===== src/rtl/pcpu_pkg.sv =====
// rtl/pcpu_pkg.sv - shared CPU bus types: arbiter state encoding, widths, requester IDs
package pcpu_pkg;

  localparam int PCPU_ADDR_W = 16;
  localparam int PCPU_DATA_W = 16;

  typedef enum logic [1:0] {
    ARB_IDLE   = 2'd0,
    ARB_BUS_IF = 2'd1,
    ARB_BUS_D  = 2'd2,
    ARB_RESP   = 2'd3
  } arb_state_e;

  localparam logic REQ_ID_IF = 1'b0;
  localparam logic REQ_ID_D  = 1'b1;

  function automatic arb_state_e bus_state_for(input logic req_id);
    return (req_id == REQ_ID_D) ? ARB_BUS_D : ARB_BUS_IF;
  endfunction

endpackage


===== src/rtl/bus_watchdog.sv =====
// rtl/bus_watchdog.sv - 8-bit bus-cycle counter that flags an access exceeding its timeout
module bus_watchdog (
  input  logic       clk,
  input  logic       rst_n,
  input  logic       clr_i,
  input  logic       en_i,
  input  logic [7:0] timeout_i,
  output logic       expire_o
);

  logic [7:0] cnt_q, cnt_d;

  always_comb begin
    cnt_d = cnt_q;
    if (clr_i) begin
      cnt_d = '0;
    end else if (en_i && (cnt_q != 8'hFF)) begin
      cnt_d = cnt_q + 8'd1;
    end
  end

  always_ff @(posedge clk or negedge rst_n) begin
    if (!rst_n) begin
      cnt_q <= '0;
    end else begin
      cnt_q <= cnt_d;
    end
  end

  // Fires in the last allowed cycle so the caller drops its request after exactly timeout_i cycles.
  assign expire_o = en_i && (timeout_i != 8'd0) && (cnt_q == (timeout_i - 8'd1));

endmodule


===== src/rtl/mem_arbiter.sv =====
// rtl/mem_arbiter.sv - single-port memory arbiter between fetch and load/store paths
module mem_arbiter
  import pcpu_pkg::*;
#(
  parameter int ADDR_W     = PCPU_ADDR_W,
  parameter int DATA_W     = PCPU_DATA_W,
  parameter int MAX_STARVE = 3,
  parameter int TIMEOUT    = 255
) (
  input  logic              clk,
  input  logic              rst_n,
  input  logic              if_req,
  input  logic [ADDR_W-1:0] if_addr,
  output logic [DATA_W-1:0] if_rdata,
  output logic              if_ack,
  input  logic              d_req,
  input  logic              d_we,
  input  logic [ADDR_W-1:0] d_addr,
  input  logic [DATA_W-1:0] d_wdata,
  output logic [DATA_W-1:0] d_rdata,
  output logic              d_ack,
  output logic              err,
  output logic              mem_req,
  output logic              mem_we,
  output logic [ADDR_W-1:0] mem_addr,
  output logic [DATA_W-1:0] mem_wdata,
  input  logic [DATA_W-1:0] mem_rdata,
  input  logic              mem_ack,
  output logic              busy
);

  localparam logic [3:0] MAX_STARVE_C = 4'(MAX_STARVE);
  localparam logic [7:0] TIMEOUT_C    = 8'(TIMEOUT);

  arb_state_e        state_q, state_d;
  logic [3:0]        starve_q, starve_d;
  logic              mem_req_q, mem_req_d;
  logic              mem_we_q, mem_we_d;
  logic [ADDR_W-1:0] mem_addr_q, mem_addr_d;
  logic [DATA_W-1:0] mem_wdata_q, mem_wdata_d;
  logic [DATA_W-1:0] if_rdata_q, if_rdata_d;
  logic [DATA_W-1:0] d_rdata_q, d_rdata_d;
  logic              if_ack_q, if_ack_d;
  logic              d_ack_q, d_ack_d;
  logic              err_q, err_d;
  logic              busy_q, busy_d;

  logic              win_any;
  logic              win_id;
  logic              in_bus;
  logic              wd_expire;

  assign in_bus = (state_q == ARB_BUS_IF) || (state_q == ARB_BUS_D);

  bus_watchdog u_watchdog (
    .clk       (clk),
    .rst_n     (rst_n),
    .clr_i     (!in_bus),
    .en_i      (in_bus),
    .timeout_i (TIMEOUT_C),
    .expire_o  (wd_expire)
  );

  // Data normally wins a tie; a fetch that has lost MAX_STARVE ties in a row takes the next one.
  always_comb begin
    win_any = if_req || d_req;
    win_id  = REQ_ID_D;
    if (if_req && (!d_req || (starve_q == MAX_STARVE_C))) begin
      win_id = REQ_ID_IF;
    end
  end

  always_comb begin
    state_d     = state_q;
    starve_d    = starve_q;
    mem_req_d   = mem_req_q;
    mem_we_d    = mem_we_q;
    mem_addr_d  = mem_addr_q;
    mem_wdata_d = mem_wdata_q;
    if_rdata_d  = if_rdata_q;
    d_rdata_d   = d_rdata_q;
    if_ack_d    = 1'b0;
    d_ack_d     = 1'b0;
    err_d       = 1'b0;

    case (state_q)
      ARB_IDLE: begin
        if (win_any) begin
          state_d   = bus_state_for(win_id);
          mem_req_d = 1'b1;
          if (win_id == REQ_ID_IF) begin
            mem_we_d    = 1'b0;
            mem_addr_d  = if_addr;
            mem_wdata_d = '0;
            starve_d    = '0;
          end else begin
            mem_we_d    = d_we;
            mem_addr_d  = d_addr;
            mem_wdata_d = d_wdata;
            if (if_req && (starve_q != 4'hF)) begin
              starve_d = starve_q + 4'd1;
            end
          end
        end
      end

      ARB_BUS_IF, ARB_BUS_D: begin
        // A same-cycle ack beats the watchdog so completed data is never discarded.
        if (mem_ack || wd_expire) begin
          state_d   = ARB_RESP;
          mem_req_d = 1'b0;
          err_d     = !mem_ack;
          if (state_q == ARB_BUS_IF) begin
            if_ack_d   = 1'b1;
            if_rdata_d = mem_ack ? mem_rdata : '0;
          end else begin
            d_ack_d   = 1'b1;
            d_rdata_d = mem_ack ? mem_rdata : '0;
          end
        end
      end

      ARB_RESP: begin
        state_d = ARB_IDLE;
      end

      default: begin
        state_d   = ARB_IDLE;
        mem_req_d = 1'b0;
      end
    endcase

    busy_d = (state_d != ARB_IDLE);
  end

  always_ff @(posedge clk or negedge rst_n) begin
    if (!rst_n) begin
      state_q     <= ARB_IDLE;
      starve_q    <= '0;
      mem_req_q   <= 1'b0;
      mem_we_q    <= 1'b0;
      mem_addr_q  <= '0;
      mem_wdata_q <= '0;
      if_rdata_q  <= '0;
      d_rdata_q   <= '0;
      if_ack_q    <= 1'b0;
      d_ack_q     <= 1'b0;
      err_q       <= 1'b0;
      busy_q      <= 1'b0;
    end else begin
      state_q     <= state_d;
      starve_q    <= starve_d;
      mem_req_q   <= mem_req_d;
      mem_we_q    <= mem_we_d;
      mem_addr_q  <= mem_addr_d;
      mem_wdata_q <= mem_wdata_d;
      if_rdata_q  <= if_rdata_d;
      d_rdata_q   <= d_rdata_d;
      if_ack_q    <= if_ack_d;
      d_ack_q     <= d_ack_d;
      err_q       <= err_d;
      busy_q      <= busy_d;
    end
  end

  assign mem_req   = mem_req_q;
  assign mem_we    = mem_we_q;
  assign mem_addr  = mem_addr_q;
  assign mem_wdata = mem_wdata_q;
  assign if_rdata  = if_rdata_q;
  assign d_rdata   = d_rdata_q;
  assign if_ack    = if_ack_q;
  assign d_ack     = d_ack_q;
  assign err       = err_q;
  assign busy      = busy_q;

endmodule


===== config.mk =====
export PLATFORM = ihp-sg13g2
export DESIGN_NAME = mem_arbiter
export DESIGN_NICKNAME = d
export VERILOG_FILES = /design/src/rtl/pcpu_pkg.sv /design/src/rtl/bus_watchdog.sv /design/src/rtl/mem_arbiter.sv
export SDC_FILE = /design/constraint.sdc
export NUM_CORES = 1
export LEC_CHECK = 0
export ABC_AREA = 1
export BUFFER_PORTS_ARGS = -buffer_cell sg13g2_buf_2
export CAP_MARGIN = 10
export CORE_MARGIN = 17
export CORE_UTILIZATION = 50
export DETAILED_ROUTE_END_ITERATION = 10
export PLACE_DENSITY = 0.89
export SYNTH_ARGS = -nofsm -noshare
export SYNTH_HDL_FRONTEND = slang
export SYNTH_SLANG_ARGS = --single-unit
export TNS_END_PERCENT = 1

===== constraint.sdc =====
create_clock -name clk -period 1.7 [get_ports clk]
set_clock_uncertainty 0.2 [all_clocks]
set_input_delay 0.17 -clock clk [delete_from_list [all_inputs] [get_ports clk]]
set_output_delay 0.17 -clock clk [all_outputs]
set_load 0.02 [all_outputs]

-- Word-level counts from Yosys, hierarchy flattened
Cells that the tools add are included.
- register bits after elaboration: 84
- bits in latches: 0
- memory bits (writable): 0
- bits in read-only memories: 0
- memories kept: 0
- $add $sub $neg: 2
- multipliers: 0
- divide/modulo/power cells: 0
- magnitude comparators: 0
- equal/unequal tests: 10
- shift operators: 0
- mux-type cells: 23
- bitwise operators: 1
- reductions and logical operators: 20
- operator list (operator ; count):
    16-bit 2-to-1 mux ; 3
    8-bit 2-to-1 mux ; 2
    3-bit AND reduction ; 4
    1-bit 2-to-1 mux ; 11
    8-bit by 1-bit adder with 8-bit output (second input constant) ; 1
    8-bit equality test (second input constant) ; 1
    4-bit 2-to-1 mux ; 2
    8-bit != test (second input constant) ; 1
    2-bit 2-to-1 mux ; 3
    2-bit case mux with 3 select lines ; 1
    2-bit nonzero test ; 3
    4-bit by 1-bit adder with 4-bit output (second input constant) ; 1
    2-bit equality test (second input constant) ; 2
    4-bit by 2-bit equality test with 1-bit output (second input constant) ; 1
    1-bit logical AND ; 4
    1-bit logical OR ; 4
    2-bit != test (second input constant) ; 2
    4-bit != test (second input constant) ; 1
    2-bit by 1-bit equality test with 1-bit output (second input constant) ; 1
    1-bit zero test ; 2
    2-bit zero test ; 1
    2-bit by 1-bit != test with 1-bit output (second input constant) ; 1
    1-bit case mux with 2 select lines ; 1
    2-bit AND reduction ; 1
    other kinds (2) ; 2

-- Depth between registers and ports, before layout
Gate-level depths: netlist (run 1).
- depth after elaboration: 7
- gate-level depth with buffers: 10
- gate-level depth less buffers: 9

-- By module
A second synthesis (run 1) with hierarchy kept.
- cell total of the unflattened synthesis: 478
- area total of the unflattened synthesis: 7428.2 um^2
- modules (own cells, without submodules) (module ; times used ; cells an instance ; area each (um^2) ; seq. area each (um^2)):
    mem_arbiter ; 1 ; 361 ; 6159.9 ; 3723.1
    bus_watchdog ; 1 ; 117 ; 1268.3 ; 391.9

-- Least setup slack after synthesis (run 1)
Ideal clock, no wire load.
- kind: reg-to-reg
- start point: reg state_q[1]
- end point: reg d_rdata_q[0] (netlist: d_rdata[0])
- library setup time: 0.128 ns
- data arrival time: 0.833 ns
- required time: 1.372 ns
- slack: 0.539 ns
- stages on the path, launching flop included: 9
- buffers on the path: 1
- clock period less this slack: 1.161 ns
- cells stage by stage: dfrbpq_1 xnor2_1 nor2_2 nand2_2 nand2_2 nand2_2 buf_4 nand2_1 o21ai_1
- longest elaborated chain between the ends: 5
- RTL lines (element ; RTL line ; RTL):
    start, declared ; mem_arbiter.sv:35 ; arb_state_e state_q, state_d;
    start signal, assigned ; mem_arbiter.sv:151 ; state_q <= state_d;
    2-bit by 1-bit equality test with 1-bit output or 2-bit equality test (tied branches) ; mem_arbiter.sv:53, mem_arbiter.sv:86, mem_arbiter.sv:113 ;
    1-bit logical OR ; mem_arbiter.sv:53 ; assign in_bus = (state_q == ARB_BUS_IF) || (state_q == ARB_BUS_D);
    1-bit logical AND ; bus_watchdog.sv:31 ; assign expire_o = en_i && (timeout_i != 8'd0) && (cnt_q == (timeout_i - 8'd1));
    1-bit logical OR ; mem_arbiter.sv:109 ; if (mem_ack || wd_expire) begin
    3-bit AND reduction (no line) * ; -- ;
    end signal, assigned ; mem_arbiter.sv:158 ; d_rdata_q <= d_rdata_d;
    end, declared ; mem_arbiter.sv:42 ; logic [DATA_W-1:0] d_rdata_q, d_rdata_d;
Every way passes the cells marked *; elsewhere a longest branch is shown, timed or not.
A chain may end at the register's enable or synchronous reset.

-- Final worst setup path (run 1)
- start point: reg starve_q[0]
- end point: reg mem_addr_q[1] (netlist: mem_addr[1])
- longest elaborated chain between the ends: 4
- RTL lines (element ; RTL line ; RTL):
    start, declared ; mem_arbiter.sv:36 ; logic [3:0] starve_q, starve_d;
    start signal, assigned ; mem_arbiter.sv:152 ; starve_q <= starve_d;
    4-bit by 2-bit equality test with 1-bit output ; mem_arbiter.sv:68 ; if (if_req && (!d_req || (starve_q == MAX_STARVE_C))) begin
    1-bit logical OR ; mem_arbiter.sv:68 ;
    1-bit logical AND ; mem_arbiter.sv:68 ;
    16-bit 2-to-1 mux ; mem_arbiter.sv:91 ; if (win_id == REQ_ID_IF) begin
    end signal, assigned ; mem_arbiter.sv:155 ; mem_addr_q <= mem_addr_d;
    end, declared ; mem_arbiter.sv:39 ; logic [ADDR_W-1:0] mem_addr_q, mem_addr_d;
Every way passes these cells.

==> flow_metrics.py, run 1 <==
metrics = {
    "run_status": {
        "status": "finished, violations left",
        "violations": "max-fanout violations",
    },
    "power_and_ir_drop": {
        "cellInternalPower_mw": 5.367,
        "power.switching_mw": 2.293,
        "combPwrFrac_pct": 30.3,
        "portion_of_total_power_attributed_to_sequential_cells_pct": 53.2,
        "cellPowerDensity_nw_per_um2": 791.0,
        "leakagePower_nw": 278.6,
        "irDropWorstVdd_uv": 12320,
        "totalPowerFinal_mw": 7.661,
        "power.share.switching_pct": 29.93,
        "power.share.clock_pct": 16.5,
    },
    "clocking": {
        "tritoncts_num_sinks": 84,
        "clock_pin_slew_on_the_worst_setup_and_hold_paths_ns": 0.04,
        "max-clock-path-buffers": 2,
        "ctsHtreeMaxLevel": 4,
        "clock_tree_from_tritoncts": "built",
        "clkLatencyLatePin_ns": 0.33,
        "root_buffer": "sg13g2_buf_4",
        "tritoncts.num_buffers": 17,
    },
    "sta": {
        "fanout_violations": 1,
        "final_min_period_over_clock_period_pct": 98.38,
        "finalSetupViolations": 0,
        "slew_headroom_pct": 81.59,
        "final-hold-violation-count": 0,
        "finalCriticalPeriod_ns": 1.672,
        "timing_max_transition_violations_final": 0,
        "worst_slew_pin_slew_ns": 0.4617,
        "fmax_mhz": 597.9,
    },
    "synthesis": {
        "synth_xor_area_share_pct": 0.8807,
        "synth_cell_type_count": 19,
        "seq_area_frac_synth_pct": 62.42,
        "synth_comb_area_leader": "simple AND/OR/NAND/NOR gates",
        "area_fraction_in_compound_gates_after_synthesis_pct": 13.94,
        "synth.area.mux_share_pct": 0,
        "netlist_instances": 390,
        "synthesis.yosys.warnings": 1,
        "post_syn_area_per_cell_um2": 16.91,
        "flip_flop_and_latch_count_after_synthesis": 84,
        "area_of_the_mapped_netlist_um2": 6594,
        "netlist.top_cell.by_area": "sg13g2_dfrbpq_1",
        "net_count_after_synthesis": 460,
        "synthSimpleGateAreaFrac_pct": 15.49,
        "synth_top_cells_by_area": "sg13g2_dfrbpq_1 (62%), sg13g2_nand2_1 (9.2%), sg13g2_o21ai_1 (8.0%)",
        "synth_largest_type_area_fraction_pct": 62.42,
    },
    "cells_and_area": {
        "area_growth_syn_to_layout_pct": 46.89,
        "finalCoreUtilization_pct": 77.34,
        "filler_cell_count": 432,
        "final_cell_area_um2": 9685,
        "layout.nets": 723,
        "layout.cells.most_common": "sg13g2_buf_2",
        "final_layout_size_suffix_gt1_share_pct": 25.04,
        "most_frequent_cells_in_the_layout": "sg13g2_buf_2 (142), sg13g2_dfrbpq_1 (84), sg13g2_nand2_1 (83)",
        "antenna_cells": 0,
    },
    "worst_setup_path": {
        "critical_path.reg2reg.endpoint": "mem_addr[1]",
        "required_ns": 1.72,
        "r2r.worst_path.cells": 8,
        "critical_path_class": "register to register",
        "cp_max_fo": 6,
        "endpoint_kind": "register",
        "crit_path_start_kind": "register",
        "crit-reg2reg-launch": "starve_q[0]",
        "r2r_setup_slack_ns": 0.03,
        "arrival_ns": 1.69,
    },
    "global_routing": {
        "grt_remaining_overflow": 0,
        "grt_pass1_vias": 3919,
        "grt_pass1_wl_um": 29220,
        "grt_max_degree": 17,
        "initial_antenna_violation_count": 0,
        "gr-usage-all-layers_pct": 12.09,
    },
    "drt": {
        "dr_total_vias": 4084,
        "drt_drc_violations_left": 0,
        "first_pass_iters": 5,
        "detail_route.wirelength_um": 19860,
        "via_per_inst": 6.160,
        "detail_route.iter0.violations": 400,
        "drt-wirelength-per-cell_um": 29.96,
        "drt.antenna.violating_nets": 0,
    },
    "placement": {
        "finalWeightedCongestion": 0.5588,
        "dpl-instance-area_um2": 8040,
        "hpwl_detailed_um": 12100,
        "portBuffers": 139,
    },
    "min_path": {
        "timing.hold.worst.class": "register to register",
        "min_from": "d_rdata[1]",
        "min_delay_path_depth": 2,
        "min_delay_worst_endpoint": "d_rdata[1]",
    },
    "job": {
        "maxCapViolations": 0,
    },
    "floorplan": {
        "floorplan.rows": 29,
        "tap_cells": 0,
        "fp.coreArea_um2": 12520,
        "starting_density_pct": 52.65,
        "pin_count": 140,
        "floorplan.die.height_um": 148.8,
        "die_area_um2": 22150,
        "die_width_um": 148.8,
    },
}
-- worst max path at each step --
stage / cells past startpoint / startpoint / to
finish: 8 / starve_q[0] / mem_addr[1]
global route: 8 / starve_q[0] / mem_addr[1]
CTS: 8 / starve_q[0] / mem_addr[1]
detailed placement: 7 / d_req / mem_addr[3]
global placement: 7 / d_req / mem_addr[4]
floorplan: 8 / state_q[1] / d_rdata[0]
-- Yosys cell counts (all sizes together) --
| cell | count |
|---|---|
| nor2 | 14 |
| xnor2 | 3 |
| nand2 | 88 |
| dfrbpq | 84 |
| nor2b | 2 |
| a21oi | 21 |
| nand3 | 24 |
| xor2 | 1 |
| a21o | 1 |
| a22oi | 17 |
| buf | 19 |
| inv | 55 |
| nor3 | 3 |
| o21ai | 58 |
-- area by class of cell --
class	count	area, um^2	share of cell area [%]
clock inverters	12	65.32	0.6744
multi-input cells	232	2003	20.68
flip-flops and latches	84	4115	42.49
inverters	55	299.4	3.091
repair buffers	263	2811	29.02
clock buffers	17	391.9	4.046
-- metal layers --
| metal | wire length, um | vias up | track usage (%) |
|---|---|---|---|
| Metal1 | - | 1871 | - |
| Metal2 | 9722 | 1925 | 31.28 |
| Metal3 | 8186 | 276 | 17.28 |
| Metal5 | 42 | - | 0 |
| Metal4 | 1911 | 12 | 1.600 |
-- logic make-up (layout without fill, tap and decap cells) --
| group | Yosys count | in the layout |
|---|---|---|
| simple gates | 131 | 131 |
| compound gates | 97 | 97 |
| buf+inv | 74 | 347 |
| xor+xnor | 4 | 4 |
| flops | 84 | 84 |
-- power by group through the flow --
stage	Clock (mW)	Combinational (mW)	Sequential, mW
finish	1.27	2.32	4.07
floorplan	0	0.803	4.39
CTS	1.27	2.20	4.05
detailed placement	0	2.07	4.06
global placement	0	1.98	4.04
global route	1.36	2.50	4.12
-- registers in the layout (all words and copies together) (netlist names) --
| name | flops |
|---|---|
| mem_req | 1 |
| d_ack | 1 |
| u_watchdog.cnt_q | 8 |
| if_rdata | 16 |
| d_rdata | 16 |
| starve_q | 4 |
| busy | 1 |
| mem_wdata | 16 |
| state_q | 2 |
| mem_we | 1 |
| err | 1 |
| if_ack | 1 |
| mem_addr | 16 |
-- worst max-delay path, stage by stage (launching register included) --
cell and delay (ns):
sg13g2_dfrbpq_1 0.22, sg13g2_nand2_1 0.09, sg13g2_inv_1 0.08, sg13g2_nand2_1 0.12, sg13g2_a21oi_2 0.13, sg13g2_buf_2 0.14
sg13g2_nand2_1 0.09, sg13g2_a22oi_1 0.10, sg13g2_dlygate4sd3_1 0.39
-- what timing repair did --
item / in CTS / in global routing
resized for setup: 0 / 3
setup buffers: 0 / 3
endpoints found under the hold margin: 77 / 0
endpoints found under the setup margin: 0 / 1
hold buffers: 71 / 0
-- metrics by stage --
stage	instances	setup TNS (ns)	setup WS, ns	hold slack [ns]
after CTS	660	0	0.04902	0.09179
after floorplan	390	0	0.5388	0.06701
final	663	0	0.02761	0.09062
after global routing	663	-0.01709	-0.01709	0.1002
after global placement	559	0	0.2926	0.08052
after detailed placement	560	0	0.2823	0.08108
No activity file was read; power rests on OpenSTA's default activity.
==> run 2: changes to the inputs <==
Settings changed: CELL_PAD_IN_SITES_DETAIL_PLACEMENT set to 0, CELL_PAD_IN_SITES_GLOBAL_PLACEMENT set to 1, CORE_UTILIZATION 50 to 39.
==> flow_metrics.py, run 2 (synthesis gave the netlist of run 1 again) <==
metrics = {
    "placement": {
        "finalWeightedCongestion": 0.5673,
        "portBuffers": 139,
        "hpwl_detailed_um": 11490,
    },
    "job": {
        "maxCapViolations": 0,
    },
    "sta": {
        "fmax_mhz": 670.0,
        "setup_repair_after_global_routing_missed_its_margin": "false",
        "setup_total_negative_slack_ns": 0,
        "worst_slew_pin_slew_ns": 0.3459,
        "final_min_period_over_clock_period_pct": 87.80,
        "fanout_violations": 1,
        "slew_headroom_pct": 86.21,
        "timing_max_transition_violations_final": 0,
        "final-hold-violation-count": 0,
        "finalCriticalPeriod_ns": 1.493,
        "finalSetupViolations": 0,
        "worst_hold_slack_ns": 0.09158,
    },
    "worst_setup_path": {
        "arrival_ns": 1.49,
        "cp.buffers_inverters": 2,
        "cp_max_fo": 6,
        "timing.critical_path.max_delay_family": "buffers and inverters",
        "max_stage_delay_ns": 0.40,
        "slowest_stage": "sg13g2_dlygate4sd3_1",
        "endpoint_kind": "register",
        "cpMostUsedCell": "sg13g2_nand2_1",
        "crit_path_start_kind": "register",
        "critical_path_class": "register to register",
        "required_ns": 1.70,
        "crit_chain": "nand2_1 -> inv_1 -> nand2_1 -> a21oi_2 -> nand2_1 -> dlygate4sd3_1 -> a22oi_1",
    },
    "min_path": {
        "timing.hold.worst.class": "register to register",
    },
    "power_and_ir_drop": {
        "irDropWorstVdd_uv": 10670,
        "cellPowerDensity_nw_per_um2": 769.2,
        "power.share.switching_pct": 28.09,
        "portion_of_total_power_attributed_to_sequential_cells_pct": 54.2,
        "combPwrFrac_pct": 29.1,
        "cellInternalPower_mw": 5.360,
        "leakagePower_nw": 482.8,
        "power.switching_mw": 2.094,
        "power.share.clock_pct": 16.7,
    },
    "clocking": {
        "ctsHtreeMaxLevel": 4,
        "clock_pin_slew_on_the_worst_setup_and_hold_paths_ns": 0.03,
        "post_cts.resized_instances": 0,
        "root_buffer": "sg13g2_buf_4",
        "clock_tree_from_tritoncts": "built",
        "tritoncts_num_sinks": 84,
        "tritoncts.num_buffers": 17,
        "clkLatencyLatePin_ns": 0.33,
        "max-clock-path-buffers": 2,
    },
    "floorplan": {
        "die_width_um": 164.0,
        "floorplan.rows": 33,
        "fp.coreArea_um2": 16170,
        "pin_count": 140,
        "die_area_um2": 26900,
        "starting_density_pct": 40.79,
        "floorplan.die.height_um": 164.0,
        "tap_cells": 0,
    },
    "cells_and_area": {
        "sequential_cell_area_um2": 4115,
        "filler_cell_count": 817,
        "antenna_cells": 0,
        "final_layout_size_suffix_gt1_share_pct": 25.88,
        "most_frequent_cells_in_the_layout": "sg13g2_buf_2 (144), sg13g2_nand2_1 (84), sg13g2_dfrbpq_1 (84)",
        "layout.cells.most_common": "sg13g2_buf_2",
        "multi_input_comb_area_um2": 1999,
        "layout.nets": 717,
        "area_growth_syn_to_layout_pct": 46.97,
    },
    "global_routing": {
        "grt_pass1_wl_um": 25030,
        "grt_pass1_vias": 3774,
        "gr-usage-all-layers_pct": 8.209,
        "grt_max_degree": 17,
        "initial_antenna_violation_count": 0,
        "grt_remaining_overflow": 0,
    },
    "drt": {
        "wl_metal2_um": 8363,
        "detail_route.wirelength_um": 16020,
        "detailroute.wirelength.metal3_um": 7247,
        "first_pass_iters": 4,
        "drt_drc_violations_left": 0,
        "drt-wirelength-per-cell_um": 24.38,
        "drt.antenna.violating_nets": 0,
        "detail_route.iter0.violations": 134,
        "dr_total_vias": 3520,
        "via_per_inst": 5.358,
        "metal4_length_um": 408,
    },
    "run_status": {
        "violations": "max-fanout violations",
        "status": "finished, violations left",
    },
}
## run 2: changes by cell type in the layout (fill, tap and decap cells not counted)
cell,change
sg13g2_nand2_2,-1
sg13g2_dlygate4sd3_1,+1
sg13g2_buf_4,+1
sg13g2_buf_1,-12
sg13g2_buf_8,+2
sg13g2_nand2_1,+1
sg13g2_buf_2,+2
## run 2: layout make-up
type                            count  share of cell area [%]
Sequential cell                    84                   42.46
Timing Repair Buffer              257                   29.10
Multi-Input combinational cell    232                   20.63
Clock buffer                       17                   4.044
Inverter                           55                   3.089
Clock inverter                     12                  0.6740
## run 2: through the flow
step / utilization, % / worst slack, ns / instance area, um^2 / total power [mW] / cells
floorplan: - / 0.5388 / 6594 / 5.193 / 390
global placement: 49.84 / 0.3197 / 8058 / 6.060 / 556
detailed placement: 49.84 / 0.2723 / 8058 / 6.115 / 556
CTS: 59.94 / 0.2183 / 9691 / 7.475 / 657
global route: 59.94 / 0.09101 / 9691 / 7.843 / 657
finish: 59.94 / 0.2074 / 9691 / 7.454 / 657
## run 2: worst register-to-register path, stage delays in order (launching register included)
cell                  delay [ns]
sg13g2_dfrbpq_1             0.22
sg13g2_nand2_1              0.09
sg13g2_inv_1                0.06
sg13g2_nand2_1              0.09
sg13g2_a21oi_2              0.16
sg13g2_nand2_1              0.08
sg13g2_dlygate4sd3_1        0.40
sg13g2_a22oi_1              0.08
## run 2: worst paths after layout
| path | slack [ns] | from | cells after the start | endpoint |
|---|---|---|---|---|
| max in group asynchronous | 0.56 | rst_n | 4 | mem_addr[12] |
| max reg2reg | 0.21 | starve_q[0] | 7 | mem_addr[13] |
| min | 0.09 | d_rdata[1] | 2 | d_rdata[1] |
| min reg2reg | 0.09 | d_rdata[1] | 2 | d_rdata[1] |
| min in group asynchronous | 0.26 | rst_n | 2 | d_rdata[2] |
| max | 0.21 | starve_q[0] | 7 | mem_addr[13] |
## run 2: timing repair
action,in CTS,in global routing
endpoints found under the setup margin,0,0
hold endpoints to repair,74,0
setup buffers,0,0
hold buffers,72,0
## run 2: layer usage
| layer | vias up | GRT usage (%) | share of wire [%] |
|---|---|---|---|
| Metal1 | 1863 | - | - |
| Metal2 | 1589 | 20.35 | 52 |
| Metal3 | 68 | 13.25 | 45 |
| Metal5 | - | 0 | 0 |
| Metal4 | 0 | 0 | 2.5 |
## run 2: power by group through the flow
stage               sequential [mW]  combinational (mW)  clock (mW)
floorplan                      4.39               0.803           0
global placement               4.05                2.01           0
detailed placement             4.06                2.05           0
CTS                            4.04                2.16        1.28
global route                   4.11                2.37        1.36
finish                         4.04                2.17        1.24
==> run 3: changes to the inputs <==
Settings changed: CORE_UTILIZATION 39 to 42, PLACE_DENSITY 0.89 to 0.95.
Clock period 1.7 ns to 1.75 ns, I/O delays scaled along.
==> flow_metrics.py, run 3 (synthesis gave the netlist of run 1 again) <==
metrics = {
    "drt": {
        "drt-wirelength-per-cell_um": 24.77,
        "drt.antenna.violating_nets": 0,
        "drt_drc_violations_left": 0,
        "detail_route.iter0.violations": 200,
        "first_pass_iters": 4,
        "dr_total_vias": 3515,
        "via_per_inst": 5.310,
        "detail_route.wirelength_um": 16400,
    },
    "floorplan": {
        "die_area_um2": 25370,
        "fp.coreArea_um2": 15100,
        "pin_count": 140,
        "die_width_um": 159.3,
        "starting_density_pct": 43.68,
        "tap_cells": 0,
        "floorplan.die.height_um": 159.3,
        "floorplan.rows": 32,
    },
    "worst_setup_path": {
        "crit_chain": "dlygate4sd3_1 -> buf_2 -> o21ai_1 -> buf_2 -> buf_2 -> buf_2 -> a21oi_1 -> a22oi_1 -> dlygate4sd3_1",
        "cpMostUsedCell": "sg13g2_buf_2",
        "crit-reg2reg-launch": "state_q[1]",
        "critical_path.reg2reg.endpoint": "mem_addr[9]",
        "slowest_stage": "sg13g2_dlygate4sd3_1",
        "critical_path_class": "input port to register",
        "endpoint": "mem_addr[9]",
        "critPathLaunch": "if_req",
        "r2r.worst_path.cells": 8,
        "max_stage_delay_ns": 0.41,
        "crit_path_start_kind": "input port",
        "required_ns": 1.76,
        "arrival_ns": 1.71,
        "endpoint_kind": "register",
        "cp_max_fo": 7,
        "r2r_setup_slack_ns": 0.09,
    },
    "sta": {
        "final_min_period_over_clock_period_pct": 97.14,
        "worst_slew_pin_slew_ns": 0.3474,
        "setup_total_negative_slack_ns": 0,
        "fmax_mhz": 588.3,
        "timing_max_transition_violations_final": 0,
        "finalSetupViolations": 0,
        "final-hold-violation-count": 0,
        "slew_headroom_pct": 86.14,
        "finalCriticalPeriod_ns": 1.700,
        "setup_slack_ns": 0.05011,
        "setup_repair_after_global_routing_missed_its_margin": "false",
        "fanout_violations": 1,
    },
    "cells_and_area": {
        "final_cell_area_um2": 9705,
        "filler_cell_count": 712,
        "sequential_cell_area_um2": 4115,
        "antenna_cells": 0,
        "final_layout_size_suffix_gt1_share_pct": 25.68,
        "area_growth_syn_to_layout_pct": 47.19,
        "multi_input_comb_area_um2": 2003,
        "fin_cells": 662,
        "layout.nets": 722,
        "most_frequent_cells_in_the_layout": "sg13g2_buf_2 (144), sg13g2_dfrbpq_1 (84), sg13g2_nand2_1 (83)",
        "layout.cells.most_common": "sg13g2_buf_2",
    },
    "global_routing": {
        "grt_remaining_overflow": 0,
        "gr-usage-all-layers_pct": 8.798,
        "grt_pass1_vias": 3677,
        "grt_pass1_wl_um": 25600,
        "initial_antenna_violation_count": 0,
        "grt_max_degree": 17,
    },
    "power_and_ir_drop": {
        "cellPowerDensity_nw_per_um2": 763.0,
        "leakagePower_nw": 421.3,
        "irDropWorstVdd_uv": 17600,
    },
    "placement": {
        "hpwl_detailed_um": 11700,
        "finalWeightedCongestion": 0.5879,
        "placed_cells": 558,
        "portBuffers": 139,
        "dpl-instance-area_um2": 8027,
        "placement.setup.worst_slack_ns": 0.3124,
    },
    "clocking": {
        "clkLatencyLatePin_ns": 0.33,
        "tritoncts_num_sinks": 84,
        "clock_tree_from_tritoncts": "built",
        "clock_pin_slew_on_the_worst_setup_and_hold_paths_ns": 0.04,
        "max-clock-path-buffers": 2,
        "ctsHtreeMaxLevel": 4,
        "tritoncts.num_buffers": 17,
        "root_buffer": "sg13g2_buf_4",
    },
    "run_status": {
        "violations": "max-fanout violations",
        "status": "finished, violations left",
    },
    "min_path": {
        "timing.hold.worst.class": "register to register",
        "min_delay_path_depth": 2,
    },
    "job": {
        "maxCapViolations": 0,
    },
}
## run 3: cell count changes in the layout (fill, tap and decap cells not counted), sizes merged
cell,before,now
buf,202,207
## run 3: repair_timing
action | CTS | global route
hold buffers | 72 | 0
setup buffers | 0 | 3
endpoints found under the setup margin | 0 | 8
gates resized for setup | 0 | 8
hold endpoints to repair | 72 | 0
## run 3: critical path, delay by kind of cell
family / cells / cell delay (ns)
AOI/OAI and AO/OA: 3 / 0.29
buffers and inverters: 6 / 1.24
## run 3: report_power, final
group | switching, mW | internal [mW]
Sequential | 0.287 | 3.65
Combinational | 1.29 | 0.966
Clock | 0.509 | 0.709
## run 3: worst min-delay path by stage
stage	startpoint	endpoint	slack, ns
2_1_floorplan	rst_n	busy	0.07
3_3_place_gp	if_rdata[8]	if_rdata[8]	0.08
3_5_place_dp	d_rdata[5]	d_rdata[5]	0.08
4_1_cts	if_rdata[8]	if_rdata[8]	0.09
5_1_grt	mem_wdata[15]	mem_wdata[15]	0.11
6_report	if_rdata[8]	if_rdata[8]	0.09
## run 3: per-layer routing
| metal | vias up | wire length, um | part of all wire, % | track usage (%) |
|---|---|---|---|---|
| Metal4 | 0 | 236 | 1.4 | 0.2673 |
| Metal5 | - | 0 | 0 | 0 |
| Metal3 | 44 | 6939 | 42 | 13.07 |
| Metal1 | 1865 | - | - | - |
| Metal2 | 1606 | 9219 | 56 | 23.13 |
## run 3: stage by stage
| step | utilization [%] | power [mW] | hold slack [ns] |
|---|---|---|---|
| after global placement | 53.17 | 5.865 | 0.07876 |
| after detailed placement | 53.17 | 5.929 | 0.08427 |
| after CTS | 63.99 | 7.371 | 0.09343 |
| final | 64.29 | 7.405 | 0.08903 |
| after floorplan | - | 5.045 | 0.07141 |
| after global routing | 64.29 | 7.773 | 0.1080 |
## run 3: layout make-up
cell class	count	area share [%]
clock buffers	17	4.038
flip-flops and latches	84	42.40
inverters	55	3.085
multi-input cells	232	20.64
clock inverters	12	0.6730
repair buffers	262	29.16
